`src/rtl/rain_catch_engine.sv`:
```
// rain_catch_engine: strobe-driven rain-catching game core.
// Tracks NUM_DROPS falling drops (per-drop fall period 1..4 frame ticks),
// a button-steered bucket, catch detection, a saturating fill level and a
// saturating score, and renders an RGB565 pixel for the scan coordinate.
// Ports:
//   clk12p5mhz_clk, reset         clock, synchronous active-high reset
//   frame_tick, move_tick         one-cycle game / bucket strobes
//   pause_switch                  freezes drops and bucket
//   left_pb, right_pb, down_pb    debounced buttons (down_pb empties bucket)
//   coordinate_x/y                scan position
//   rain_color                    registered pixel, 1-cycle latency
//   bucket_fill, score, full      game status

// Single drop channel: divider, position, catch test and pixel hit test.
module rain_drop #(
  parameter int IDX       = 0,
  parameter int SCREEN_W  = 96,
  parameter int SCREEN_H  = 64,
  parameter int NUM_DROPS = 12,
  parameter int BUCKET_W  = 18,
  parameter int DROP_LEN  = 3
) (
  input  logic       clk,
  input  logic       reset,
  input  logic       i_adv,
  input  logic [7:0] i_spawn_x,
  input  logic [7:0] i_bucket_x,
  input  logic [7:0] i_cx,
  input  logic [6:0] i_cy,
  output logic       o_caught,
  output logic       o_hit
);
  localparam logic [1:0] PM1     = 2'(IDX % 4);
  localparam logic [6:0] CATCH_Y = 7'(SCREEN_H - 8);
  localparam logic [7:0] X0      = 8'(IDX * (SCREEN_W / NUM_DROPS) + 2);
  localparam logic [8:0] IN_HI   = 9'(BUCKET_W - 4);

  logic [1:0] r_div;
  logic [7:0] r_x;
  logic [6:0] r_y;
  logic       w_step, w_res;
  logic [8:0] w_x9, w_bx9;
  logic [7:0] w_y8, w_cy8;

  assign w_x9  = {1'b0, r_x};
  assign w_bx9 = {1'b0, i_bucket_x};
  assign w_y8  = {1'b0, r_y};
  assign w_cy8 = {1'b0, i_cy};

  assign w_step   = i_adv && (r_div == PM1);
  // A step taken at the catch row resolves (catch or miss) instead of moving.
  assign w_res    = w_step && (r_y == CATCH_Y);
  assign o_caught = w_res && (w_bx9 + 9'd3 <= w_x9) && (w_x9 + 9'd1 <= w_bx9 + IN_HI);
  assign o_hit    = ((i_cx == r_x) || ({1'b0, i_cx} == w_x9 + 9'd1)) &&
                    (w_cy8 >= w_y8) && (w_cy8 <= w_y8 + 8'(DROP_LEN - 1));

  always_ff @(posedge clk) begin
    if (reset) begin
      r_div <= '0;
      r_x   <= X0;
      r_y   <= '0;
    end else if (i_adv) begin
      if (r_div == PM1) begin
        r_div <= '0;
        if (w_res) begin
          r_y <= '0;
          r_x <= i_spawn_x;
        end else begin
          r_y <= r_y + 7'd1;
        end
      end else begin
        r_div <= r_div + 2'd1;
      end
    end
  end
endmodule

module rain_catch_engine #(
  parameter int NUM_DROPS = 12,
  parameter int SCREEN_W  = 96,
  parameter int SCREEN_H  = 64,
  parameter int BUCKET_W  = 18,
  parameter int DROP_LEN  = 3,
  parameter int FILL_MAX  = 5,
  // Derived; not meant to be overridden.
  parameter int FILL_W    = $clog2(FILL_MAX + 1)
) (
  input  logic              clk12p5mhz_clk,
  input  logic              reset,
  input  logic              frame_tick,
  input  logic              move_tick,
  input  logic              pause_switch,
  input  logic              left_pb,
  input  logic              right_pb,
  input  logic              down_pb,
  input  logic [7:0]        coordinate_x,
  input  logic [6:0]        coordinate_y,
  output logic [15:0]       rain_color,
  output logic [FILL_W-1:0] bucket_fill,
  output logic [7:0]        score,
  output logic              full
);
  localparam int              CW    = $clog2(NUM_DROPS + 1);
  localparam logic [FILL_W-1:0] FMAX = FILL_W'(FILL_MAX);
  localparam logic [7:0]      BX0   = 8'((SCREEN_W - BUCKET_W) / 2);
  localparam logic [7:0]      BXMAX = 8'(SCREEN_W - BUCKET_W);

  logic [15:0]          r_lfsr;
  logic [7:0]           r_bx;
  logic [FILL_W-1:0]    r_fill;
  logic [7:0]           r_score;
  logic [15:0]          r_color;

  logic                 w_adv, w_mv, w_fb;
  logic [7:0]           w_l8, w_spawn;
  logic [NUM_DROPS-1:0] w_caught, w_hit;
  logic [CW-1:0]        w_n;
  logic [8:0]           w_fsum, w_ssum;
  logic [FILL_W-1:0]    w_fill_nx;
  logic [7:0]           w_score_nx;
  logic [8:0]           w_cx9, w_cy9, w_bx9;
  logic                 w_in, w_wall, w_bottom, w_fillpx;
  logic [15:0]          w_color;

  assign w_adv = frame_tick && !pause_switch;
  assign w_mv  = move_tick && !pause_switch;
  assign w_fb  = r_lfsr[0] ^ r_lfsr[2] ^ r_lfsr[3] ^ r_lfsr[5];

  // Fold out-of-range LFSR columns back onto the screen.
  assign w_l8    = {1'b0, r_lfsr[6:0]};
  assign w_spawn = (w_l8 >= 8'(SCREEN_W - 1)) ? w_l8 - 8'(SCREEN_W / 2) : w_l8;

  for (genvar g = 0; g < NUM_DROPS; g++) begin : g_drop
    rain_drop #(
      .IDX(g), .SCREEN_W(SCREEN_W), .SCREEN_H(SCREEN_H),
      .NUM_DROPS(NUM_DROPS), .BUCKET_W(BUCKET_W), .DROP_LEN(DROP_LEN)
    ) u_drop (
      .clk(clk12p5mhz_clk), .reset(reset), .i_adv(w_adv),
      .i_spawn_x(w_spawn), .i_bucket_x(r_bx),
      .i_cx(coordinate_x), .i_cy(coordinate_y),
      .o_caught(w_caught[g]), .o_hit(w_hit[g])
    );
  end

  always_comb begin
    w_n = '0;
    for (int i = 0; i < NUM_DROPS; i++) w_n = w_n + CW'(w_caught[i]);
  end

  assign w_fsum     = 9'(r_fill) + 9'(w_n);
  assign w_fill_nx  = (w_fsum >= 9'(FILL_MAX)) ? FMAX : w_fsum[FILL_W-1:0];
  assign w_ssum     = 9'(r_score) + 9'(w_n);
  assign w_score_nx = w_ssum[8] ? 8'hFF : w_ssum[7:0];

  // Render from the current game state.
  assign w_cx9    = {1'b0, coordinate_x};
  assign w_cy9    = {2'b0, coordinate_y};
  assign w_bx9    = {1'b0, r_bx};
  assign w_in     = (w_cx9 >= w_bx9 + 9'd3) && (w_cx9 <= w_bx9 + 9'(BUCKET_W - 4));
  assign w_wall   = (w_cy9 >= 9'(SCREEN_H - 8)) && (w_cy9 <= 9'(SCREEN_H - 1)) &&
                    (((w_cx9 >= w_bx9) && (w_cx9 <= w_bx9 + 9'd2)) ||
                     ((w_cx9 >= w_bx9 + 9'(BUCKET_W - 3)) && (w_cx9 <= w_bx9 + 9'(BUCKET_W - 1))));
  assign w_bottom = (w_cy9 >= 9'(SCREEN_H - 3)) && (w_cy9 <= 9'(SCREEN_H - 1)) && w_in;
  // cy >= H-3-fill rewritten as cy+fill >= H-3 to stay unsigned.
  assign w_fillpx = (r_fill != '0) && (w_cy9 + 9'(r_fill) >= 9'(SCREEN_H - 3)) &&
                    (w_cy9 <= 9'(SCREEN_H - 4)) && w_in;

  always_comb begin
    w_color = 16'h0000;
    if (w_wall || w_bottom)        w_color = 16'hF800;
    else if ((|w_hit) || w_fillpx) w_color = 16'hAEDF;
  end

  always_ff @(posedge clk12p5mhz_clk) begin
    if (reset) begin
      r_lfsr  <= 16'hACE1;
      r_bx    <= BX0;
      r_fill  <= '0;
      r_score <= '0;
      r_color <= '0;
    end else begin
      r_lfsr  <= {w_fb, r_lfsr[15:1]};
      r_color <= w_color;
      if (w_adv) r_score <= w_score_nx;
      if (down_pb)    r_fill <= '0;
      else if (w_adv) r_fill <= w_fill_nx;
      if (w_mv) begin
        if (left_pb && !right_pb && (r_bx >= 8'd1))         r_bx <= r_bx - 8'd1;
        else if (right_pb && !left_pb && (r_bx <= BXMAX - 8'd1)) r_bx <= r_bx + 8'd1;
      end
    end
  end

  assign rain_color  = r_color;
  assign bucket_fill = r_fill;
  assign score       = r_score;
  assign full        = (r_fill == FMAX);
endmodule

```
`config.mk`:
```
export PLATFORM = ihp-sg13g2
export DESIGN_NAME = rain_catch_engine
export DESIGN_NICKNAME = d
export VERILOG_FILES = /design/src/rtl/rain_catch_engine.sv
export SDC_FILE = /design/constraint.sdc
export NUM_CORES = 1
export LEC_CHECK = 0
export BUFFER_PORTS_ARGS = -buffer_cell sg13g2_buf_2
export CORE_AREA = 20 20 287 316
export DETAILED_ROUTE_END_ITERATION = 12
export DIE_AREA = 0 0 307 336
export GPL_TIMING_DRIVEN = 0
export HOLD_SLACK_MARGIN = 0.05
export PLACE_DENSITY = 0.72
export SLEW_MARGIN = 20
export SYNTH_ARGS = -nofsm -noshare
export SYNTH_HDL_FRONTEND = slang
export SYNTH_SLANG_ARGS = --single-unit
```
`constraint.sdc`:
```
create_clock -name clk12p5mhz_clk -period 3.85 [get_ports clk12p5mhz_clk]
set_input_delay 0 -clock clk12p5mhz_clk [delete_from_list [all_inputs] [get_ports clk12p5mhz_clk]]
set_output_delay 0 -clock clk12p5mhz_clk [all_outputs]
set_load 0.005 [all_outputs]
```
==> metrics.log, run 1 <==
[metrics] total routing resource utilization after global routing: 0.182
[metrics] Global Route Metal4 Usage: 0.0686
[metrics] number of antenna violations at the first check in global routing: 1
[metrics] Synth Flop Type: sg13g2_dfrbpq_1
[metrics] final antenna-violating net count: 0
[metrics] Max-cap violations: 0
[metrics] final HPWL from detailed placement: 118000 um
[metrics] clock period minus final worst setup slack: 4.11 ns
[metrics] area of the core region: 0.0775 mm^2
[metrics] sw frac: 0.211
[metrics] Tightest Pin Transition: between 0.7 and 0.8 ns
[metrics] kind of launch point of the worst setup path: flip-flop
[metrics] number of inserted diodes: 0
[metrics] core occupancy in the finished layout: 0.636
[metrics] Syn Inst Count: 3577
[metrics] I/O pin total: 51
[metrics] Fin Setup TNS: -2.20 ns
[metrics] final hold violation count: 0
[metrics] yosys warns: 1
[metrics] routing usage on Metal2: 0.422
[metrics] height of the chip: ~340 um
[metrics] setup violators final: 11
[metrics] remaining global-route overflow: 0
[metrics] area growth from synthesis to layout: 15.9%
[metrics] final slew viol count: 0
[metrics] vias in the first global route: 25400
[metrics] fraction of Metal3 tracks used by global routing: 0.258
[metrics] Detailed Routing Iterations Pass 1: 5
[metrics] post-route worst setup slack: -0.264 ns
[metrics] Final GP Congestion: 0.612
[metrics] global-route wire length before repair: 206000 um
[metrics] Worst Setup Slack post-DPL: -1.24 ns
[metrics] non-filler instance count after layout: between 4000 and 5000
[metrics] CP Max Fanout: 8
[metrics] fraction of final layout cells with drive strength greater than 1: 0.0724
[metrics] period utilization: 1.07
[metrics] overall power of the completed layout: 6.31 mW
[metrics] most common library cells after synthesis: sg13g2_nand2_1 (399), sg13g2_buf_1 (384), sg13g2_nor2_1 (367)
[metrics] setup repair after global routing missed its margin: yes
[metrics] category of the critical setup timing path: reg -> reg
[metrics] VDD IR max: 2.66 mV
[metrics] data arrival time of the worst path: 4.24 ns
[metrics] # rows: 77
[metrics] Leak Pwr: 1970 nW
[metrics] number of DRC markers in iteration 0: 3713
[metrics] post-detailed-route via-to-cell ratio: 6.94
[metrics] failing checks: setup timing
[metrics] maximum cell stage delay along the critical path: 0.23 ns
[metrics] latest clock arrival within the worst-skew pair: 0.28 ns
[metrics] relative max-transition margin: 0.719
[metrics] number of unique standard cell types used by synthesis: 39
[metrics] largest area contributor in the synthesized netlist: sg13g2_dfrbpq_1
[metrics] relative contribution of sequential cells to total power: 0.510
[metrics] cts bufs inserted: 38
[metrics] largest net degree at the start of global routing: 9
[metrics] net switching power: 1.33 mW
[metrics] cell repeated most along the worst path: sg13g2_buf_4
[metrics] width of the die: 307 um
[metrics] max-fanout violation count: 0
[metrics] kind of capture point of the worst setup path: flip-flop
[metrics] post-synth top area share: 0.265
[metrics] starting density of the core: 0.548
[metrics] required time of the critical path: ~4.0 ns
[metrics] vias: 28900
[metrics] clock slew at reported path FFs: 0.03 ns
[metrics] cell with the biggest individual delay on the critical path: sg13g2_o21ai_1
[metrics] Placed Instance Area: 0.0462 mm^2
[metrics] number of I/O port buffers: 32
[metrics] proportion of synthesized chip area in sequential cells: 0.265
[metrics] clock tree buffer depth: 3
[metrics] H-Tree Level Count: 3
[metrics] final design area excluding fillers: 0.0493 mm^2
[metrics] fillers: roughly 4400
[metrics] total number of nets in the final design: 4193
[metrics] Placed Instances: 4078
[metrics] post-synthesis average cell area: 11.9 um^2
[metrics] clock tree from TritonCTS: built
[metrics] Root Driver: sg13g2_buf_16
[metrics] worst hold margin: 0.130 ns
[metrics] clock network fraction of total power: 0.375
[metrics] internal power: 4.98 mW
[metrics] Tightest Hold Check Type: in -> reg
[metrics] Remaining DRCs: 0
[metrics] total wire length: 148000 um
[metrics] Yosys reg bits: 230
[metrics] layer with the highest usage after global routing: Metal2
[metrics] count leader, synth: sg13g2_nand2_1
[metrics] power density normalized to cell area: 128 mW/mm^2
[metrics] Routed WL per cell: 35.4 um
[metrics] worst clock skew: 0.0199 ns
[metrics] post-synthesis cell area: 0.0425 mm^2
[metrics] n_taps: 0
[metrics] result of the run: finished, violations left
[metrics] Achievable Freq: approximately 240 MHz
[metrics] largest cells by area after synthesis: sg13g2_dfrbpq_1 (26%), sg13g2_o21ai_1 (7.7%), sg13g2_a21oi_1 (6.8%)
[metrics] sink count of the clock tree: 230
[metrics] die footprint: 0.103 mm^2
[metrics] Combinational Power Share: 0.115
[timing repair]
item / CTS / global route
endpoints found under the setup margin: 14 / 14
hold endpoints to repair: 10 / 0
hold buffers: 3 / 0
gates resized for setup: 122 / 28
setup buffers: 62 / 11
pin swaps: 46 / 30
[worst max-delay path, delay by kind of cell (launching register included)]
kind	cells	cell delay (ns)
DFF	1	0.21
buffers and inverters	11	1.23
and+or+nand+nor	7	1.03
AOI/OAI and AO/OA	10	1.49
[power groups by stage]
| stage | registers [mW] | logic [mW] | clock network (mW) |
|---|---|---|---|
| after floorplan | 3.24 | 0.388 | 0 |
| after global placement | 3.24 | 0.599 | 0 |
| after detailed placement | 3.24 | 0.664 | 0 |
| after CTS | 3.22 | 0.689 | 2.37 |
| after global routing | 3.22 | 0.762 | 2.46 |
| final | 3.22 | 0.724 | 2.37 |
[kinds of logic after synthesis]
family,after synthesis,synth area share
AND/OR/NAND/NOR,1481,0.297
AO/OA/AOI/OAI,954,0.225
buffers and inverters,639,0.117
XOR/XNOR,235,0.0802
flip-flops,230,0.265
multiplexers,36,0.0158
other,2,0.000341
[flip-flops by register name (all words and copies together) (netlist names)]
register,flops
g_drop.u_drop.r_div,24
r_lfsr,16
score,8
rain_color,3
g_drop.u_drop.r_x,84
bucket_fill,3
g_drop.u_drop.r_y,84
r_bx,8
[final timing paths]
kind / from / end / slack (ns) / cells after the start
setup reg to reg: r_bx[2] / score[4] / -0.26 / 28
hold reg to reg: r_lfsr[13] / r_lfsr[12] / 0.26 / 1
setup / recovery: r_bx[2] / score[4] / -0.26 / 28
hold / removal: frame_tick / g_drop[4].u_drop.r_div[1] / 0.13 / 6
[cell type report]
cell class | count | area, um^2 | share of cell area
multi-input combinational | 2706 | 26500 | 0.537
sequential | 230 | 11300 | 0.229
buffer | 494 | 4240 | 0.0860
timing repair buffer | 331 | 3010 | 0.0610
clock buffer | 41 | 1860 | 0.0377
tie | 232 | 1680 | 0.0342
inverter | 137 | 749 | 0.0152
clock inverter | 1 | 7.26 | 0.000147
[per-layer routing]
layer,up-vias,wire [um]
Metal3,2584,57700
Metal1,13200,-
Metal4,216,29900
Metal2,12900,58400
Metal5,-,1620
[cell usage in the layout (no fill, tap or decap), types with 71 or more instances in the layout]
cell type / netlist / routed
sg13g2_nand2_1: 399 / 394
sg13g2_nor3_1: 132 / 128
sg13g2_buf_1: 384 / 616
sg13g2_dfrbpq_1: 230 / 229
sg13g2_tiehi: 1 / 230
sg13g2_a221oi_1: 85 / 85
sg13g2_xnor2_1: 167 / 167
sg13g2_nand2b_1: 89 / 88
sg13g2_nand3_1: 106 / 106
sg13g2_inv_1: 136 / 135
sg13g2_a22oi_1: 122 / 122
sg13g2_buf_2: 72 / 122
sg13g2_nor2b_1: 72 / 71
sg13g2_nor2_1: 367 / 362
sg13g2_o21ai_1: 362 / 362
sg13g2_a21oi_1: 320 / 311
Note: power is estimated with default switching activity, not from simulation.
==> inputs of run 2 (changes only) <==
--- a/config.mk
+++ b/config.mk
@@ -13,4 +13,5 @@
 export HOLD_SLACK_MARGIN = 0.05
 export PLACE_DENSITY = 0.72
+export REMOVE_ABC_BUFFERS = 1
 export SLEW_MARGIN = 20
 export SYNTH_ARGS = -nofsm -noshare
==> constraint.sdc (replaced) <==
create_clock -name clk12p5mhz_clk -period 3.85 [get_ports clk12p5mhz_clk]
set_input_delay 0 -clock clk12p5mhz_clk [delete_from_list [all_inputs] [get_ports clk12p5mhz_clk]]
set_output_delay 0 -clock clk12p5mhz_clk [all_outputs]
set_load 0.1 [all_outputs]
==> run 2 against run 1 <==
The flow still finishes with violations (setup timing). Worst hold slack got worse by 0.025 ns. Critical path depth rose by 1. Die area unchanged. Critical endpoint is now score[6]. Highest routed layer unchanged.
==> metrics.log, run 2 (synthesis gave the netlist of run 1 again) <==
[metrics] H-Tree Level Count: 3 (unchanged)
[metrics] width of the die: 307 um (unchanged)
[metrics] worst clock skew: 0.0175 ns (-0.00248 ns)
[metrics] cell with the biggest individual delay on the critical path: sg13g2_dfrbpq_2
[metrics] vias in the first global route: 24200 (-4.7%)
[metrics] fraction of final layout cells with drive strength greater than 1: 0.0578 (-0.0146)
[metrics] vias: 26700 (-7.6%)
[metrics] wire length on Metal3: 48200 um (-16%)
[metrics] latest clock arrival within the worst-skew pair: 0.28 ns (about the same)
[metrics] commonest cells after routing, fill and taps aside: sg13g2_buf_1 (397), sg13g2_nand2_1 (394), sg13g2_nor2_1 (362), sg13g2_o21ai_1 (362), sg13g2_a21oi_1 (315)
[metrics] number of buffers and inverters on the critical path: 9 (-2)
[metrics] kind of launch point of the worst setup path: flip-flop
[metrics] required time of the critical path: 3.98 ns (about the same)
[metrics] relative max-transition margin: 0.763 (+0.0442)
[metrics] Regs by FF count: g_drop.u_drop.r_x: 84 flops, g_drop.u_drop.r_y: 84 flops, g_drop.u_drop.r_div: 24 flops
[metrics] data arrival time of the worst path: 4.26 ns (+0.02 ns)
[metrics] kind of capture point of the worst setup path: flip-flop
[metrics] setup repair after global routing missed its margin: yes
[metrics] clock period minus final worst setup slack: 4.13 ns (+0.0185 ns)
[metrics] Routed WL per cell: 30.3 um (-14%)
[metrics] result of the run: finished, violations left
[metrics] final HPWL from detailed placement: 90100 um (-24%)
[metrics] Tightest Hold Check Type: in -> reg
[metrics] Final GP Congestion: 0.512 (-16%)
[metrics] area of the core region: 0.0775 mm^2 (unchanged)
[metrics] clock tree buffer depth: 3 (unchanged)
[metrics] number of antenna violations at the first check in global routing: 0 (-1)
[metrics] destination of the worst hold path: r_bx[3]
[metrics] largest net degree at the start of global routing: 10 (+1)
[metrics] area growth from synthesis to layout: 9.36%
[metrics] sink count of the clock tree: 230 (unchanged)
[metrics] # rows: 77 (unchanged)
[metrics] final hold violation count: 0 (unchanged)
[metrics] worst hold margin: 0.105 ns (-0.0245 ns)
[metrics] setup violators final: 11 (unchanged)
[metrics] total routing resource utilization after global routing: 0.145 (-0.0368)
[metrics] remaining global-route overflow: 0 (unchanged)
[metrics] kind of cell adding the most delay to the critical path: compound AO/OA/AOI/OAI gates
[metrics] max-fanout violation count: 0 (unchanged)
[metrics] number of instances on the worst hold path: 5 (-1)
[metrics] clock tree from TritonCTS: built
[metrics] capture point of the worst reg-to-reg path: score[6]
[metrics] Remaining DRCs: 0 (unchanged)
[metrics] power density normalized to cell area: 134 mW/mm^2 (+4.5%)
[metrics] failing checks: setup timing
[metrics] Tightest Pin Transition: 0.594 ns (-0.111 ns)
[metrics] cell repeated most along the worst path: sg13g2_o21ai_1
[metrics] leading cell type in the layout, fill and taps excluded: sg13g2_buf_1
[metrics] depth of the most critical reg-to-reg path: 29 (+3.6%)
[metrics] category of the critical setup timing path: reg -> reg
[metrics] n_taps: 0 (unchanged)
[metrics] Root Driver: sg13g2_buf_16
[metrics] Fin Setup TNS: -2.61 ns (-0.407 ns)
[metrics] total wire length: 118000 um (-20%)
[metrics] internal reg-to-reg setup slack: -0.28 ns (-0.02 ns)
[metrics] overall power of the completed layout: 6.22 mW (-1.4%)
[metrics] Routed Metal4 length: 17600 um (-41%)
[metrics] starting density of the core: 0.548 (unchanged)
[metrics] die footprint: 0.103 mm^2 (unchanged)
[metrics] Max-cap violations: 0 (unchanged)
[metrics] clock slew at reported path FFs: 0.03 ns (about the same)
[metrics] global-route wire length before repair: 174000 um (-15%)
[metrics] Achievable Freq: 242 MHz (-0.45%)
[metrics] Detailed Routing Iterations Pass 1: 7 (+2)
[metrics] height of the chip: 336 um (unchanged)
[metrics] maximum cell stage delay along the critical path: 0.23 ns (about the same)
[metrics] total number of nets in the final design: 3897 (-7.1%)
[metrics] final slew viol count: 0 (unchanged)
[metrics] VDD IR max: 7.76 mV (+190%)
[metrics] startpoint of the lowest-slack register-to-register path: r_bx[2]
[metrics] number of DRC markers in iteration 0: 2804 (-24%)
[metrics] Worst Setup Slack post-DPL: -1.88 ns (-0.640 ns)
[metrics] post-detailed-route via-to-cell ratio: 6.90 (-0.59%)
[metrics] Leak Pwr: 2150 nW (+9.1%)
[metrics] highest layer used for signal routing: Metal5
[metrics] I/O pin total: 51 (unchanged)
[metrics] final antenna-violating net count: 0 (unchanged)
[metrics] post-route worst setup slack: -0.283 ns (-0.0185 ns)
[metrics] number of inserted diodes: 0 (unchanged)
[metrics] hold path startpoint: pause_switch
[metrics] cts bufs inserted: 38 (unchanged)
[metrics] period utilization: 1.07 (+0.00481)
[metrics] number of I/O port buffers: 48 (+50%)
[metrics] wl on Metal2: 50300 um (-14%)
[metrics] fillers: 4303 (-2.0%)
[metrics] CP Max Fanout: 8 (unchanged)
==> run 2: cell types whose count changed in the layout (fill, tap and decap cells not counted), moves of 4 or more <==
cell	before	now
sg13g2_buf_2	122	91
sg13g2_buf_8	27	15
sg13g2_buf_4	52	22
sg13g2_a21oi_1	311	315
sg13g2_buf_1	616	397
sg13g2_a21oi_2	11	7
==> run 2: where the power goes <==
part	total, mW	switching (mW)	internal (mW)
clock	2.38	0.822	1.55
combinational	0.624	0.431	0.192
sequential	3.22	0.0141	3.21
==> run 2: tightest hold or removal path: stages <==
cell and delay, ns:
sg13g2_buf_2 0.09, sg13g2_nand3b_1 0.11, sg13g2_nor2_1 0.06, sg13g2_xnor2_1 0.07, sg13g2_nor2_1 0.03
==> run 2: through the flow <==
stage / cells / util / cell area, um^2
finish: 3876 / 0.600 / 46500
global route: 3876 / 0.600 / 46500
CTS: 3854 / 0.597 / 46300
detailed placement: 3712 / 0.555 / 43000
global placement: 3353 / 0.521 / 40400
floorplan: 3305 / - / 40000
==> run 2: what timing repair did <==
item	4_1_cts	5_1_grt
endpoints found under the setup margin	11	11
setup buffers	107	25
endpoints found under the hold margin	5	0
pin swaps	60	27
cloned	0	0
resized for setup	142	6
hold buffers	2	0
==> run 2: worst max path at each step <==
stage,startpoint,end,slack [ns],depth (start not counted)
floorplan,r_bx[2],score[7],-1.13,20
global placement,r_bx[2],score[7],-3.49,20
detailed placement,r_bx[2],score[7],-1.88,25
CTS,r_bx[2],score[6],-0.06,29
global route,r_bx[2],score[6],-0.51,31
finish,r_bx[2],score[6],-0.28,29
==> run 2: area by class of cell <==
cell class | instances | area, um^2 | share of cell area
multi-input cells | 2706 | 26400 | 0.568
flip-flops and latches | 230 | 11300 | 0.242
repair buffers | 529 | 4500 | 0.0968
clock buffers | 41 | 1860 | 0.0400
tie cells | 232 | 1680 | 0.0362
inverters | 137 | 749 | 0.0161
clock inverters | 1 | 7.26 | 0.000156
==> run 2: metal layers <==
metal / global-route usage / up-vias
Metal1: - / 12600
Metal2: 0.344 / 11900
Metal3: 0.214 / 2079
Metal4: 0.0354 / 134
Metal5: 0.00303 / -
==> inputs of run 3 (changes only) <==
Settings changed: CORE_AREA 20 20 287 316 to 20 20 306 337, DIE_AREA 0 0 307 336 to 0 0 326 357, PLACE_DENSITY 0.72 to 0.71, SYNTH_HIERARCHICAL set to 1.
==> run 3 against run 2 <==
The run still ends with setup timing unresolved. Sequential share of layout area is 2.7 points lower. Global-route usage decreased by 1.2 points. Clock skew decreased by 0.0030 ns. Utilization is 1.6 points higher. Clock power grew 3%. Critical path type unchanged. Critical endpoint is now score[7].
==> metrics.log, run 3 <==
[metrics] Syn Inst Count: 4028 (+13%)
[metrics] power density normalized to cell area: 119 mW/mm^2 (-11%)
[metrics] number of flip-flops in the largest register: 96
[metrics] data arrival time of the worst path: 4.01 ns (-0.25 ns)
[metrics] post-route worst setup slack: -0.0205 ns (+0.262 ns)
[metrics] n_taps: 0 (unchanged)
[metrics] worst clock skew: 0.0144 ns (-0.00305 ns)
[metrics] post-synthesis average cell area: 12.2 um^2 (+2.3%)
[metrics] die footprint: 0.116 mm^2 (+13%)
[metrics] kind of capture point of the worst setup path: flip-flop
[metrics] total routing resource utilization after global routing: 0.133 (-0.0120)
[metrics] post-detailed-route via-to-cell ratio: 6.48 (-6.0%)
[metrics] # rows: 83 (+7.8%)
[metrics] number of antenna violations at the first check in global routing: 0 (unchanged)
[metrics] Tightest Hold Check Type: in -> reg
[metrics] clock tree buffer depth: 3 (unchanged)
[metrics] largest net degree at the start of global routing: 9 (-1)
[metrics] width of the die: 326 um (+6.2%)
[metrics] proportion of synthesized chip area in sequential cells: 0.242 (-0.0228)
[metrics] commonest cells after routing, fill and taps aside: sg13g2_buf_1 (455), sg13g2_nand2_1 (385), sg13g2_nor2_1 (372), sg13g2_o21ai_1 (367), sg13g2_a21oi_1 (361)
[metrics] clock period minus final worst setup slack: 3.87 ns (-0.262 ns)
[metrics] clock tree from TritonCTS: built
[metrics] number of DRC markers in iteration 0: 2141 (-24%)
[metrics] CP Max Fanout: 8 (unchanged)
[metrics] remaining global-route overflow: 0 (unchanged)
[metrics] number of unique standard cell types used by synthesis: 45 (+15%)
[metrics] Routed WL per cell: 26.3 um (-13%)
[metrics] startpoint of the lowest-slack register-to-register path: r_bx[6]
[metrics] period utilization: 1.01 (-0.0682)
[metrics] vias in the first global route: 27900 (+15%)
[metrics] number of instances on the worst hold path: 7 (+2)
[metrics] Leak Pwr: 2380 nW (+11%)
[metrics] Max-cap violations: 0 (unchanged)
[metrics] cts bufs inserted: 40 (+5.3%)
[metrics] destination of the worst hold path: r_bx[6]
[metrics] number of I/O port buffers: 48 (unchanged)
[metrics] Worst Setup Slack post-DPL: -1.85 ns (+0.0369 ns)
[metrics] most common library cells after synthesis: sg13g2_nand2_1 (387), sg13g2_nor2_1 (375), sg13g2_o21ai_1 (367)
[metrics] category of the critical setup timing path: reg -> reg
[metrics] number of inserted diodes: 0 (unchanged)
[metrics] total number of nets in the final design: 4689 (+20%)
[metrics] Root Driver: sg13g2_buf_16
[metrics] vias: 30300 (+13%)
[metrics] kind of launch point of the worst setup path: flip-flop
[metrics] largest area contributor in the synthesized netlist: sg13g2_dfrbpq_1
[metrics] count leader, synth: sg13g2_nand2_1
[metrics] max-fanout violation count: 0 (unchanged)
[metrics] final HPWL from detailed placement: 95300 um (+5.7%)
[metrics] yosys warns: 15 (+14)
[metrics] Regs by FF count: g_drop.u_drop/r_x: 96 flops, g_drop.u_drop/r_y: 84 flops, g_drop.u_drop/r_div: 24 flops
[metrics] required time of the critical path: 3.99 ns (about the same)
[metrics] internal reg-to-reg setup slack: -0.02 ns (+0.26 ns)
[metrics] Fin Setup TNS: -0.0205 ns (+2.59 ns)
[metrics] capture point of the worst reg-to-reg path: score[7]
[metrics] leading cell type in the layout, fill and taps excluded: sg13g2_buf_1
[metrics] relative max-transition margin: 0.774 (+0.0105)
[metrics] Detailed Routing Iterations Pass 1: 4 (-3)
[metrics] setup repair after global routing missed its margin: yes
[metrics] Remaining DRCs: 0 (unchanged)
[metrics] Synth Flop Type: sg13g2_dfrbpq_1
[metrics] depth of the most critical reg-to-reg path: 25 (-14%)
[metrics] latest clock arrival within the worst-skew pair: 0.28 ns (about the same)
[metrics] hold path startpoint: move_tick
[metrics] VDD IR max: 5.48 mV (-29%)
[metrics] failing checks: setup timing
[metrics] largest cells by area after synthesis: sg13g2_dfrbpq_1 (24%), sg13g2_xnor2_1 (8.0%), sg13g2_o21ai_1 (6.8%)
[metrics] Final GP Congestion: 0.475 (-7.1%)
[metrics] final slew viol count: 0 (unchanged)
[metrics] post-synthesis cell area: 0.0490 mm^2 (+15%)
[metrics] H-Tree Level Count: 3 (unchanged)
[metrics] final hold violation count: 0 (unchanged)
[metrics] height of the chip: 357 um (+6.3%)
[metrics] I/O pin total: 51 (unchanged)
[metrics] Achievable Freq: 258 MHz (+6.8%)
[metrics] final antenna-violating net count: 0 (unchanged)
[metrics] starting density of the core: 0.546 (-0.00197)
[metrics] global-route wire length before repair: 185000 um (+6.4%)
[metrics] register with the highest flop count: g_drop.u_drop/r_x
[metrics] total wire length: 123000 um (+4.4%)
[metrics] post-synth top area share: 0.242 (-0.0228)
[metrics] sink count of the clock tree: 242 (+5.2%)
[metrics] area growth from synthesis to layout: 12.7%
[metrics] Tightest Pin Transition: 0.568 ns (-0.0264 ns)
[metrics] Yosys reg bits: 242 (+5.2%)
[metrics] clock slew at reported path FFs: 0.02 ns (about the same)
[metrics] result of the run: finished, violations left
[metrics] setup violators final: 1 (-10)
[metrics] fraction of final layout cells with drive strength greater than 1: 0.0630 (+0.00522)
[metrics] overall power of the completed layout: 6.55 mW (+5.2%)
[metrics] area of the core region: 0.0896 mm^2 (+16%)
## run 3: changes by cell type after synthesis, moves of 26 or more
cell	delta
sg13g2_a21oi_1	+42
sg13g2_nand4_1	+31
sg13g2_inv_1	+43
sg13g2_nor3_1	+38
sg13g2_xnor2_1	+103
sg13g2_buf_2	-34
sg13g2_nand2b_1	+109
sg13g2_buf_1	-247
sg13g2_nor2b_1	+124
sg13g2_and2_1	+26
## run 3: kinds of logic (layout without fill, tap and decap cells)
family,Yosys count,in the layout,synth area share
XOR/XNOR,361,361,0.107
flip-flops,242,242,0.242
buffers and inverters,428,824,0.0752
AND/OR/NAND/NOR,1936,1936,0.353
other,14,256,0.00208
AO/OA/AOI/OAI,1004,1004,0.205
multiplexers,43,43,0.0161
## run 3: cell type report
cell class	count	area, um^2
fill	5013	34400
multi-input combinational	3344	33500
sequential	242	11900
timing repair buffer	596	5080
clock buffer	42	1910
tie	256	1860
inverter	186	1030
## run 3: through the flow
step / util / hold slack, ns / cells / area (um^2)
6_report: 0.616 / 0.0876 / 4666 / 55200
5_1_grt: 0.616 / 0.0911 / 4666 / 55200
4_1_cts: 0.607 / 0.0535 / 4623 / 54400
3_5_place_dp: 0.578 / 0.211 / 4535 / 51800
3_3_place_gp: 0.541 / 0.215 / 4076 / 48500
2_1_floorplan: - / 0.0527 / 4028 / 48100
## run 3: worst max-delay path, stage by stage (launching register included)
cell and delay (ns):
sg13g2_dfrbpq_2 0.24, sg13g2_buf_2 0.16, sg13g2_buf_2 0.18, sg13g2_inv_1 0.09
sg13g2_nor3_2 0.12, sg13g2_or2_1 0.12, sg13g2_a22oi_1 0.11, sg13g2_nor4_2 0.17
sg13g2_o21ai_1 0.10, sg13g2_a221oi_1 0.16, sg13g2_buf_2 0.14, sg13g2_xnor2_1 0.15
sg13g2_buf_2 0.14, sg13g2_mux2_2 0.19, sg13g2_mux2_1 0.14, sg13g2_nand4_1 0.17
sg13g2_a21oi_2 0.10, sg13g2_xnor2_1 0.12, sg13g2_xor2_1 0.17, sg13g2_buf_2 0.12
sg13g2_a22oi_1 0.10, sg13g2_a221oi_1 0.23, sg13g2_nand4_1 0.18, sg13g2_buf_2 0.13
sg13g2_o21ai_1 0.08, sg13g2_nor2b_1 0.12
## run 3: power by group
group          internal [mW]  switching, mW  total [mW]
clock network           1.59          0.860        2.45
registers               3.38         0.0145        3.39
logic                  0.250          0.455       0.706
total                   5.22           1.33        6.55
## run 3: worst max-delay path by stage
stage	from	to	slack, ns	depth (start not counted)
final	r_bx[6]	score[7]	-0.02	25
after global routing	r_bx[1]	score[7]	-0.27	27
after CTS	r_bx[2]	score[7]	0.01	26
after detailed placement	frame_tick	score[0]	-1.85	25
after global placement	frame_tick	score[1]	-3.41	20
after floorplan	r_bx[1]	score[0]	-1.20	20
## run 3: what timing repair did
action | 4_1_cts | 5_1_grt
cloned | 0 | 0
resized for setup | 62 | 79
setup buffers | 50 | 47
hold buffers | 1 | 0
pin swaps | 27 | 49
endpoints found under the setup margin | 11 | 11
hold endpoints to repair | 3 | 0
## run 3: per-layer routing
metal | global-route usage | up-vias | routed length, um
Metal5 | 0.000292 | - | 360
Metal4 | 0.00983 | 28 | 10300
Metal1 | - | 15100 | -
Metal3 | 0.208 | 1333 | 53500
Metal2 | 0.327 | 13700 | 58600
